File: config.mk
export PLATFORM = asap7
export DESIGN_NAME = strb_driver
export DESIGN_NICKNAME = d
export VERILOG_FILES = /design/src/rtl/strb_driver.sv
export SDC_FILE = /design/constraint.sdc
export NUM_CORES = 1
export LEC_CHECK = 0
export BUFFER_PORTS_ARGS = -buffer_cell BUFx2_ASAP7_75t_R
export CAP_MARGIN = 0
export CORE_MARGIN = 0.5
export CORE_UTILIZATION = 60
export CORNER = WC
export CTS_CLUSTER_DIAMETER = 5
export DETAILED_ROUTE_END_ITERATION = 10
export PLACE_DENSITY = 0.9
export SLEW_MARGIN = 30
export SYNTH_ARGS = -nofsm -noshare
export SYNTH_HDL_FRONTEND = slang
export SYNTH_SLANG_ARGS = --single-unit
File: constraint.sdc
# times in ps, capacitances in fF
create_clock -name CLK -period 820 [get_ports CLK]
set_input_delay 164 -clock CLK [delete_from_list [all_inputs] [get_ports CLK]]
set_output_delay 164 -clock CLK [all_outputs]
set_load 2 [all_outputs]
File: src/rtl/strb_driver.sv
// Strobe-launched burst driver: bytes queue in a FIFO and are replayed onto DQ_IN
// as a burst of BURST_LEN+1 slots, STRB_DELAY cycles after an accepted STRB pulse.
module strb_driver #(
  parameter int DW    = 8,
  parameter int DEPTH = 16,
  parameter int DLYW  = 5,
  parameter int LENW  = 4
) (
  input  logic                     CLK,
  input  logic                     RST,
  input  logic [DW-1:0]            WR_DATA,
  input  logic                     WR_VALID,
  output logic                     WR_READY,
  input  logic                     STRB,
  input  logic [DLYW-1:0]          STRB_DELAY,
  input  logic [LENW-1:0]          BURST_LEN,
  output logic [DW-1:0]            DQ_IN,
  output logic                     DQ_IN_VALID,
  output logic                     BUSY,
  output logic                     STRB_DROP,
  output logic                     UNDERRUN,
  output logic [$clog2(DEPTH):0]   LEVEL
);

  localparam int AW  = $clog2(DEPTH);
  localparam int LVW = AW + 1;
  localparam int SW  = LENW + 1;

  typedef enum logic [1:0] {ST_IDLE, ST_WAIT, ST_DRIVE} state_t;

  state_t          state_reg, state_next;
  logic [DLYW-1:0] dly_reg, dly_next;
  logic [SW-1:0]   slot_reg, slot_next;
  logic            fire;

  logic [DW-1:0]   mem [DEPTH];
  logic [AW-1:0]   wr_ptr_reg, rd_ptr_reg;
  logic [LVW-1:0]  count_reg;
  logic            push, pop, empty;

  logic [DW-1:0]   dq_reg;
  logic            dq_valid_reg, strb_drop_reg, underrun_reg;

  assign WR_READY    = (count_reg != LVW'(DEPTH));
  assign empty       = (count_reg == '0);
  assign push        = WR_VALID && WR_READY;
  assign pop         = fire && !empty;

  assign DQ_IN       = dq_reg;
  assign DQ_IN_VALID = dq_valid_reg;
  assign BUSY        = (state_reg != ST_IDLE);
  assign STRB_DROP   = strb_drop_reg;
  assign UNDERRUN    = underrun_reg;
  assign LEVEL       = count_reg;

  // A slot "fires" on the edge that enters its DRIVE cycle, so the registered
  // word is on DQ_IN during that cycle; slot_reg counts slots still to fire.
  always_comb begin
    state_next = state_reg;
    dly_next   = dly_reg;
    slot_next  = slot_reg;
    fire       = 1'b0;
    unique case (state_reg)
      ST_IDLE: begin
        if (STRB) begin
          if (STRB_DELAY == '0) begin
            fire       = 1'b1;
            slot_next  = SW'(BURST_LEN);
            state_next = ST_DRIVE;
          end else begin
            dly_next   = STRB_DELAY;
            slot_next  = SW'(BURST_LEN) + SW'(1);
            state_next = ST_WAIT;
          end
        end
      end
      ST_WAIT: begin
        if (dly_reg == DLYW'(1)) begin
          fire       = 1'b1;
          slot_next  = slot_reg - SW'(1);
          state_next = ST_DRIVE;
        end else begin
          dly_next = dly_reg - DLYW'(1);
        end
      end
      ST_DRIVE: begin
        if (slot_reg == '0) begin
          state_next = ST_IDLE;
        end else begin
          fire      = 1'b1;
          slot_next = slot_reg - SW'(1);
        end
      end
      default: state_next = ST_IDLE;
    endcase
  end

  always_ff @(posedge CLK) begin
    if (RST) begin
      state_reg <= ST_IDLE;
      dly_reg   <= '0;
      slot_reg  <= '0;
    end else begin
      state_reg <= state_next;
      dly_reg   <= dly_next;
      slot_reg  <= slot_next;
    end
  end

  // Storage kept out of reset so it maps onto block RAM.
  always_ff @(posedge CLK) begin
    if (push) mem[wr_ptr_reg] <= WR_DATA;
  end

  always_ff @(posedge CLK) begin
    if (RST) begin
      wr_ptr_reg <= '0;
      rd_ptr_reg <= '0;
      count_reg  <= '0;
    end else begin
      if (push) wr_ptr_reg <= wr_ptr_reg + AW'(1);
      if (pop)  rd_ptr_reg <= rd_ptr_reg + AW'(1);
      case ({push, pop})
        2'b10:   count_reg <= count_reg + LVW'(1);
        2'b01:   count_reg <= count_reg - LVW'(1);
        default: count_reg <= count_reg;
      endcase
    end
  end

  // Empty slots still consume burst length; they just flag the underrun.
  always_ff @(posedge CLK) begin
    if (RST) begin
      dq_reg        <= '0;
      dq_valid_reg  <= 1'b0;
      strb_drop_reg <= 1'b0;
      underrun_reg  <= 1'b0;
    end else begin
      strb_drop_reg <= STRB && (state_reg != ST_IDLE);
      if (pop) begin
        dq_reg       <= mem[rd_ptr_reg];
        dq_valid_reg <= 1'b1;
      end else begin
        dq_reg       <= '0;
        dq_valid_reg <= 1'b0;
      end
      if (fire && empty) underrun_reg <= 1'b1;
    end
  end

endmodule

==> run metrics, run 1 <==
Worst setup EP type flip-flop; Post-CTS Hold Buffers 0; ys flop type DFFHQNx1; antenna cell count 0; Async SR Flop Fraction 0; crit share post-route 0.8111; pin count of the biggest net entering global routing 45; # setup viols final 0; Detail Route Antenna Nets 0; Yosys warning total 1; total wire length 2040 µm; FP Rows 51; Final Util 0.6585; Buf/Inv on CP 1; DP HPWL 1308 µm; Avg Cell Area, Syn 0.1242 µm²; Critical Path AT 768 ps; Hold Path Stages 2; drt first pass iters 4; final setup skew 7.686 ps; Sequential Area 47.85 µm²; total CTS buffers 17; Tmin final 665.1 ps; TritonCTS clock tree done; DR vias/cell 7.398; Post-route DRC 0; Max-slew headroom 0.3637; CTS root buf BUFx4; Die H 14.87 µm; fraction of layout cells with a size suffix above 1 0.2658; WHS Endpoint STRB_DROP$_SDFF_PP0_; Hold Crit Start STRB; placeable core region 190.4 µm²; max-slew violations 0; Critical path origin state_reg[0]$_SDFFE_PP0P_; endpoints failing hold 0; total vias in the final route 7797; register area share after synthesis 0.4140; WL per Instance 1.935 µm; Worst-Skew Late Latency 126 ps; reg-to-reg slack, setup 155 ps; R2R cell count 11; filler instances 877; first-pass GRT wire length 3272 µm; Netlist cell types 38; crit path kind flip-flop to flip-flop; post-CTS setup buffer count 0; fmax 1504 MHz; worst vdd ir 0.001644 V; vias in the first global route 7008; Netlist Area Pre-Place 115.5 µm²; Hold WS 72.49 ps; Synth Register Bits 164; worst r2r src state_reg[0]$_SDFFE_PP0P_; Worst-path clk slew 24 ps; post-CTS sizing 0; critical path's slowest cell DFFHQNx1; PD cells 4492 nW/µm²; Chip Width 14.87 µm; multi-input gate area in the final layout 57.55 µm²; outcome completed; syn nets 952; setup tns final 0 ps; GPL Wtd Cong 0.5442; Placed Area 117.5 µm²; most frequent CP cell AND2x2; Data required, critical path 923 ps; critical path's top delay family simple AND/OR/NAND/NOR gates; clk sink count 164; post-layout instance area 125.4 µm²; CP Cell Sequence INVx2 > AND5x1 > OA21x2 > OA21x2 > AND2x2 > FAx1 > AND2x2 > OA211x2 > AO21x1 > XNOR2x2 > AND2x2; P_leak 1551 nW; clock tree buffer depth 2; I/O Buffers 38; Initial Util 0.6068; maxcap violations 0; P&R area growth vs syn 8.533%; post-synthesis cell count 930; # nets final 962; Slew @ Worst Pin 203.6 ps; RSZ-0062 raised after global routing false; grt ovf 0; worst hold path type input pin to flip-flop; GRT Util Overall 0.1129; Reg2Reg Capture Point LEVEL[2]$_SDFFE_PP0P_; num ports 39; worst-path fanout max 9; Biggest register mem; Die ar. 221.2 µm²; H-tree depth 4; largest stage delay on the critical path 129 ps; crit start category flip-flop; Detailed Route Iter0 Violations 206; Largest register FFs 128
cells in the final DEF, fill, tap and decap left out, types with 5 or more instances in the layout:
master    count
INVx1       102
BUFx10       19
OA21x2       42
BUFx3         8
OAI21x1       7
DFFHQNx1    163
NAND2x1     102
OR3x1        35
AND3x1       32
BUFx2        42
OR5x1         6
OA211x2      67
NOR2x1      108
AO21x1      118
BUFx6f        5
AND4x1        5
AND2x2       25
XNOR2x2      10
BUFx24        6
power by group:
group | total, mW | switching, mW | internal, mW
registers | 0.252 | 0.0220 | 0.229
logic | 0.105 | 0.0438 | 0.0599
clock network | 0.207 | 0.0707 | 0.136
logic make-up after synthesis:
group                      after synthesis  share of synthesized area
AOI/OAI and AO/OA                      251                     0.2220
buffers and inverters                  175                    0.08773
DFF                                    164                     0.4140
adders and majority gates                1                   0.001767
and+or+nand+nor                        325                     0.2547
xor gates and xnor gates                14                    0.01969
layer usage:
layer | track usage | vias up | wire (µm)
M1 | - | 3089 | -
M2 | 0.2640 | 4212 | 748
M3 | 0.2327 | 448 | 1028
M4 | 0.02717 | 46 | 228
M5 | 0.02384 | 2 | 34
M6 | 0 | 0 | 1
M7 | 0 | - | 0
layout make-up:
class,instances,share of cell area
sequential,164,0.3817
clock buffer,26,0.05164
multi-input combinational,591,0.4591
clock inverter,5,0.003257
timing repair buffer,61,0.04361
tap,102,0.02373
inverter,105,0.03699
cells in the mapped netlist (7+ instances only):
| cell type | instances | share of area |
|---|---|---|
| AO21x1 | 118 | 0.089 |
| OA21x2 | 42 | 0.037 |
| OR3x1 | 35 | 0.027 |
| AND2x2 | 25 | 0.019 |
| XNOR2x2 | 10 | 0.014 |
| OAI21x1 | 7 | 0.0071 |
| NAND2x1 | 102 | 0.077 |
| AND3x1 | 32 | 0.024 |
| DFFHQNx1 | 164 | 0.41 |
| OA211x2 | 67 | 0.068 |
| BUFx2 | 60 | 0.038 |
| NOR2x1 | 108 | 0.082 |
| INVx1 | 103 | 0.039 |
metrics by stage:
| stage | power, mW | instances | worst slack, ps |
|---|---|---|---|
| finish | 0.5631 | 1054 | 154.9 |
| global placement | 0.3572 | 1005 | 86.59 |
| global route | 0.5757 | 1054 | 133.9 |
| CTS | 0.5625 | 1044 | 157.8 |
| floorplan | 0.3492 | 930 | 137.1 |
| detailed placement | 0.3603 | 1013 | 77.30 |
worst max path at each step:
stage | end | slack [ps] | cells past startpoint
5_1_grt | LEVEL[2]$_SDFFE_PP0P_ | 134 | 11
4_1_cts | LEVEL[2]$_SDFFE_PP0P_ | 158 | 11
6_report | LEVEL[2]$_SDFFE_PP0P_ | 155 | 11
2_1_floorplan | LEVEL[2]$_SDFFE_PP0P_ | 137 | 12
3_3_place_gp | LEVEL[2]$_SDFFE_PP0P_ | 87 | 12
3_5_place_dp | LEVEL[2]$_SDFFE_PP0P_ | 77 | 12
Note: power is estimated with default switching activity, not from simulation.
==> inputs of run 2 (changes only) <==
--- a/config.mk
+++ b/config.mk
@@ -8,11 +8,11 @@
 export BUFFER_PORTS_ARGS = -buffer_cell BUFx2_ASAP7_75t_R
 export CAP_MARGIN = 0
 export CORE_MARGIN = 0.5
-export CORE_UTILIZATION = 60
+export CORE_UTILIZATION = 56
 export CORNER = WC
 export CTS_CLUSTER_DIAMETER = 5
 export DETAILED_ROUTE_END_ITERATION = 10
-export PLACE_DENSITY = 0.9
+export PLACE_DENSITY = 0.89
 export SLEW_MARGIN = 30
 export SYNTH_ARGS = -nofsm -noshare
 export SYNTH_HDL_FRONTEND = slang
==> constraint.sdc (replaced) <==
# times in ps, capacitances in fF
create_clock -name CLK -period 580 [get_ports CLK]
set_input_delay 116 -clock CLK [delete_from_list [all_inputs] [get_ports CLK]]
set_output_delay 116 -clock CLK [all_outputs]
set_load 2 [all_outputs]
==> run 2 against run 1 <==
  * Clock power increased by 22%
  * Cell count grew 1.9%
  * Sequential power rose by 40%
  * Highest routed layer is now M5
  * Register-to-register slack lost 130 ps
  * Sequential cell count is the same
  * Non-clock buffer count is 15 higher
==> run metrics, run 2 (synthesis gave the netlist of run 1 again) <==
DR vias/cell 7.274 (was 7.398); grt ovf 0 (unchanged); Initial Util 0.5640 (was 0.6068); TritonCTS clock tree done (unchanged); commonest cells after routing, fill and taps aside DFFHQNx1, AO21x1, NOR2x1, INVx1, NAND2x1 (unchanged); Max-slew headroom 0.3484 (was 0.3637); drt first pass iters 4 (unchanged); Post-CTS Hold Buffers 0 (unchanged); total wire length 2060 µm (was 2040 µm); first-pass GRT wire length 3308 µm (was 3272 µm); Worst-path clk slew 26 ps (was 24 ps); placeable core region 204.8 µm² (was 190.4 µm²); fmax 1815 MHz (was 1504 MHz); clock tree buffer depth 2 (unchanged); power share of the clock group 0.333 (was 0.367); H-tree depth 4 (unchanged); endpoints failing hold 0 (unchanged); Reg power frac 0.467 (was 0.448); Chip Width 15.36 µm (was 14.87 µm); post-layout instance area 126.0 µm² (was 125.4 µm²); worst vdd ir 0.002261 V (was 0.001644 V); Post-route DRC 0 (unchanged); Die H 15.36 µm (was 14.87 µm); crit share post-route 0.9498 (was 0.8111); num ports 39 (unchanged); worst-path fanout max 4 (was 9); PD cells 6013 nW/µm² (was 4492 nW/µm²); P_leak 1530 nW (was 1551 nW); final setup skew 9.781 ps (was 7.686 ps); DP HPWL 1285 µm (was 1308 µm); post-CTS setup buffer count 0 (unchanged); CP Cell Sequence INVx2 > AND5x1 > OA21x2 > OA21x2 > AND2x4 > FAx1 > AND2x2 > OA211x2 > AO21x1 > XNOR2x2 > AND2x2 (was INVx2 > AND5x1 > OA21x2 > OA21x2 > AND2x2 > FAx1 > AND2x2 > OA211x2 > AO21x1 > XNOR2x2 > AND2x2); crit start category flip-flop (unchanged); Pint 550.4 µW (was 425.1 µW); vias in the first global route 7075 (was 7008); pin count of the biggest net entering global routing 65 (was 45); Worst setup EP type flip-flop (unchanged); largest stage delay on the critical path 104 ps (was 129 ps); Final Non-Filler Cells 1074 (was 1054); maxcap violations 0 (unchanged); M4 wire len 207 µm (was 228 µm); switching part of the total power 0.2715 (was 0.2423); clk sink count 164 (unchanged); Critical Path AT 655 ps (was 768 ps); Detail Route Antenna Nets 0 (unchanged); RSZ-0062 raised after global routing false (unchanged); crit path kind flip-flop to flip-flop (unchanged); total CTS buffers 17 (unchanged); Slew @ Worst Pin 208.5 ps (was 203.6 ps); GRT Util Overall 0.1096 (was 0.1129); critical path's slowest cell DFFHQNx1 (unchanged); max-slew violations 0 (unchanged); GPL Wtd Cong 0.5690 (was 0.5442); outcome completed (unchanged); antenna cell count 0 (unchanged); Comb power frac 0.200 (was 0.186); Biggest register mem (unchanged); FP Rows 53 (was 51); Die ar. 236.0 µm² (was 221.2 µm²); Tmin final 550.9 ps (was 665.1 ps); CTS root buf BUFx4 (unchanged); WL per Instance 1.918 µm (was 1.935 µm); # setup viols final 0 (unchanged); P&R area growth vs syn 9.088% (was 8.533%); Placed Area 118.2 µm² (was 117.5 µm²); wl on M2 768 µm (was 748 µm); post-CTS sizing 0 (unchanged); Largest register FFs 128 (unchanged); total vias in the final route 7812 (was 7797); # nets final 977 (was 962); I/O Buffers 38 (unchanged); Psw 205.7 µW (was 136.5 µW); Data required, critical path 684 ps (was 923 ps); fraction of layout cells with a size suffix above 1 0.2769 (was 0.2658); Detailed Route Iter0 Violations 255 (was 206); M3 WL 1058 µm (was 1028 µm); Worst-Skew Late Latency 128 ps (was 126 ps); filler instances 955 (was 877); most common cell after layout, fill and taps aside DFFHQNx1 (unchanged); worst hold path type input pin to flip-flop (unchanged); Cells after DPL 1034 (was 1013)
[run 2: changes by cell type in the layout (fill, tap and decap cells not counted), sizes merged]
cell	before	now
INV	110	112
CKINVDC	0	4
BUF	87	97
[run 2: through the flow]
| stage | total power, mW | util | worst slack, ps | setup TNS (ps) | hold slack [ps] |
|---|---|---|---|---|---|
| floorplan | 0.4932 | - | -52.07 | -52.07 | 95.06 |
| global placement | 0.5066 | 0.5774 | -11.70 | -11.70 | 97.76 |
| detailed placement | 0.5092 | 0.5774 | -14.91 | -14.91 | 97.66 |
| CTS | 0.7551 | 0.6095 | 31.54 | 0 | 16.84 |
| global route | 0.7759 | 0.6153 | 13.50 | 0 | 12.65 |
| finish | 0.7577 | 0.6153 | 29.13 | 0 | 19.12 |
[run 2: power by group through the flow]
stage / clock, mW / combinational, mW / sequential, mW
after floorplan: 0 / 0.134 / 0.359
after global placement: 0 / 0.145 / 0.362
after detailed placement: 0 / 0.147 / 0.362
after CTS: 0.252 / 0.149 / 0.354
after global routing: 0.261 / 0.159 / 0.356
final: 0.252 / 0.152 / 0.354
[run 2: path summary, 6_finish.rpt]
check                                  from                     to  slack (ps)  cells after the start
hold / removal                         STRB   STRB_DROP$_SDFF_PP0_          19                      2
setup / recovery  state_reg[0]$_SDFFE_PP0P_  LEVEL[2]$_SDFFE_PP0P_          29                     11
setup reg to reg  state_reg[0]$_SDFFE_PP0P_  LEVEL[2]$_SDFFE_PP0P_          29                     11
hold reg to reg        mem[13][0]$_DFFE_PP_   mem[13][0]$_DFFE_PP_          98                      2
[run 2: area by class of cell]
class                   count  area, µm²  share of cell area
multi-input cells         591      57.61              0.4572
inverters                 105      4.622             0.03668
flip-flops and latches    164      47.85              0.3798
repair buffers             76      6.269             0.04976
well taps                 106      3.091             0.02453
clock buffers              21      4.520             0.03587
clock inverters            11      2.041             0.01620
[run 2: worst max-delay path: cells and delay by family, from the launching register on]
family | cells | cell delay, ps
compound gates | 4 | 166
flops | 1 | 104
fa+ha+maj | 1 | 26
buf+inv | 1 | 21
xor+xnor | 1 | 43
simple gates | 4 | 167
[run 2: metal layers]
layer	GRT usage	part of all wire	vias up
M5	0.02016	0.012	0
M1	-	-	3120
M7	0	0	-
M6	0	0	0
M3	0.2229	0.51	482
M2	0.2621	0.37	4172
M4	0.02711	0.10	38
==> inputs of run 3 (changes only) <==
--- a/config.mk
+++ b/config.mk
@@ -12,7 +12,8 @@
 export CORNER = WC
 export CTS_CLUSTER_DIAMETER = 5
 export DETAILED_ROUTE_END_ITERATION = 10
-export PLACE_DENSITY = 0.89
+export PLACE_DENSITY = 0.79
+export REMOVE_ABC_BUFFERS = 1
 export SLEW_MARGIN = 30
 export SYNTH_ARGS = -nofsm -noshare
 export SYNTH_HDL_FRONTEND = slang
==> run 3 against run 2 <==
  * First-iteration DRC count fell by 30%
  * Routed wire length down 4.0%
  * Non-clock buffer count down 3
  * Sequential share of layout area rose by 0.29 points
  * Die area stayed put
  * Critical path type unchanged
  * Cell count shrank 0.28%
  * Worst hold slack improved by 6.1 ps
  * Via count is 3.5% lower
  * Clock power is 5% higher
  * Critical path depth is the same
  * Critical endpoint unchanged
  * Highest routed layer unchanged
==> run metrics, run 3 (synthesis gave the netlist of run 1 again) <==
P_leak 1522 nW (was 1530 nW); Die H 15.36 µm (unchanged); crit path kind flip-flop to flip-flop (unchanged); CTS root buf BUFx4 (unchanged); Global Route M4 Usage 0.02660 (was 0.02711); # nets final 974 (was 977); GPL Wtd Cong 0.5408 (was 0.5690); I/O Buffers 38 (unchanged); clock tree buffer depth 2 (unchanged); vias in the first global route 6956 (was 7075); Initial Util 0.5640 (unchanged); endpoints failing hold 0 (unchanged); Hold Crit Start STRB (unchanged); worst-path fanout max 4 (unchanged); R2R cell count 11 (unchanged); fmax 1788 MHz (was 1815 MHz); Post-route DRC 0 (unchanged); TritonCTS clock tree done (unchanged); final setup margin 20.84 ps (was 29.13 ps); Reg2Reg Capture Point LEVEL[2]$_SDFFE_PP0P_ (unchanged); total CTS buffers 17 (unchanged); largest stage delay on the critical path 97 ps (was 104 ps); pin count of the biggest net entering global routing 84 (was 65); first-pass GRT wire length 3237 µm (was 3308 µm); Biggest register mem (unchanged); drt first pass iters 3 (was 4); DR vias/cell 7.035 (was 7.274); Data required, critical path 680 ps (was 684 ps); maxcap violations 0 (unchanged); GR Layer Usage M2 0.2532 (was 0.2621); grt ovf 0 (unchanged); max-slew violations 0 (unchanged); GR Layer Usage M3 0.2245 (was 0.2229); FP Rows 53 (unchanged); antenna cell count 0 (unchanged); H-tree depth 4 (unchanged); critical path's slowest cell DFFHQNx1 (unchanged); post-CTS setup buffer count 0 (unchanged); outcome completed (unchanged); final setup skew 8.356 ps (was 9.781 ps); GRT Util Overall 0.1075 (was 0.1096); P&R area growth vs syn 8.255% (was 9.088%); Chip Width 15.36 µm (unchanged); Final Util 0.6106 (was 0.6153); Power Total 766.2 µW (was 757.7 µW); CP Cell Sequence INVx2 > AND5x1 > OA21x2 > OA21x2 > AND2x2 > FAx1 > AND2x2 > OA211x2 > AO21x1 > XNOR2x2 > AND2x2 (was INVx2 > AND5x1 > OA21x2 > OA21x2 > AND2x4 > FAx1 > AND2x2 > OA211x2 > AO21x1 > XNOR2x2 > AND2x2); Worst-path clk slew 24 ps (was 26 ps); most crowded layer after global routing M2 (unchanged); dpl ws -21.19 ps (was -14.91 ps); crit share post-route 0.9641 (was 0.9498); total vias in the final route 7535 (was 7812); Largest register FFs 128 (unchanged); Hold WS 25.23 ps (was 19.12 ps); crit path to LEVEL[2]$_SDFFE_PP0P_ (unchanged); Die ar. 236.0 µm² (unchanged); # setup viols final 0 (unchanged); Worst-Skew Late Latency 125 ps (was 128 ps); num ports 39 (unchanged); Post-CTS Hold Buffers 0 (unchanged); commonest cells after routing, fill and taps aside DFFHQNx1, AO21x1, NOR2x1, INVx1, NAND2x1 (unchanged); Critical Path AT 659 ps (was 655 ps); post-CTS sizing 0 (unchanged); placeable core region 204.8 µm² (unchanged); worst vdd ir 0.002169 V (was 0.002261 V); Detailed Route Iter0 Violations 179 (was 255); Slew @ Worst Pin 215.0 ps (was 208.5 ps); clk sink count 164 (unchanged); reg-to-reg slack, setup 21 ps (was 29 ps); most common cell after layout, fill and taps aside DFFHQNx1 (unchanged); Critical path origin state_reg[0]$_SDFFE_PP0P_ (unchanged); worst r2r src state_reg[0]$_SDFFE_PP0P_ (unchanged); Detail Route Antenna Nets 0 (unchanged); crit start category flip-flop (unchanged); RSZ-0062 raised after global routing false (unchanged); most frequent CP cell AND2x2; DP HPWL 1260 µm (was 1285 µm); Worst setup EP type flip-flop (unchanged); WL per Instance 1.847 µm (was 1.918 µm); PD cells 6128 nW/µm² (was 6013 nW/µm²); worst hold path type input pin to flip-flop (unchanged); Tmin final 559.2 ps (was 550.9 ps); fraction of layout cells with a size suffix above 1 0.2746 (was 0.2769); total wire length 1978 µm (was 2060 µm); Max-slew headroom 0.3283 (was 0.3484)
==> run 3: cell count changes in the layout (fill, tap and decap cells not counted), moves of 2 or more <==
| cell | before | now |
|---|---|---|
| BUFx4f | 3 | 6 |
| CKINVDCx6p67 | 2 | 0 |
| BUFx24 | 2 | 4 |
| BUFx3 | 7 | 3 |
| BUFx2 | 63 | 65 |
| BUFx12f | 2 | 0 |
| BUFx6f | 1 | 3 |
==> run 3: area by class of cell <==
class | count | area, µm²
flip-flops and latches | 164 | 47.85
multi-input cells | 591 | 57.55
clock inverters | 6 | 0.5540
inverters | 105 | 4.622
well taps | 106 | 3.091
clock buffers | 26 | 5.613
repair buffers | 73 | 5.759
fillers | 1062 | 79.74
==> run 3: worst min path at each step <==
| stage | to | slack [ps] | cells after the start |
|---|---|---|---|
| finish | STRB_DROP$_SDFF_PP0_ | 25 | 2 |
| CTS | STRB_DROP$_SDFF_PP0_ | 21 | 2 |
| detailed placement | mem[13][2]$_DFFE_PP_ | 97 | 2 |
| floorplan | slot_reg[3]$_SDFFE_PP0P_ | 95 | 1 |
| global route | STRB_DROP$_SDFF_PP0_ | 18 | 2 |
| global placement | mem[13][4]$_DFFE_PP_ | 97 | 2 |
==> run 3: routing by layer <==
metal	up-vias	routed length, µm
M1	3114	-
M2	4058	821
M3	344	1001
M4	19	141
M5	0	14
M6	0	0
M7	-	0
==> run 3: metrics by stage <==
step                cell area, µm²  cells  setup TNS [ps]
floorplan                    110.0    860           -4723
global placement             118.0   1031          -16.48
detailed placement           118.2   1033          -21.19
CTS                          124.4   1065               0
global route                 125.0   1071               0
finish                       125.0   1071               0
==> run 3: where the power goes <==
group	internal [mW]	total, mW	switching (mW)	leakage (nW)
Sequential	0.324	0.354	0.0286	512
Clock	0.163	0.265	0.101	126
Combinational	0.0857	0.148	0.0614	884
==> run 3: critical path, delay by kind of cell (launching register included) <==
family	cells	cell delay [ps]
DFF	1	97
adders and majority gates	1	28
AOI/OAI and AO/OA	4	165
and+or+nand+nor	4	173
buffers and inverters	1	29
xor gates and xnor gates	1	43
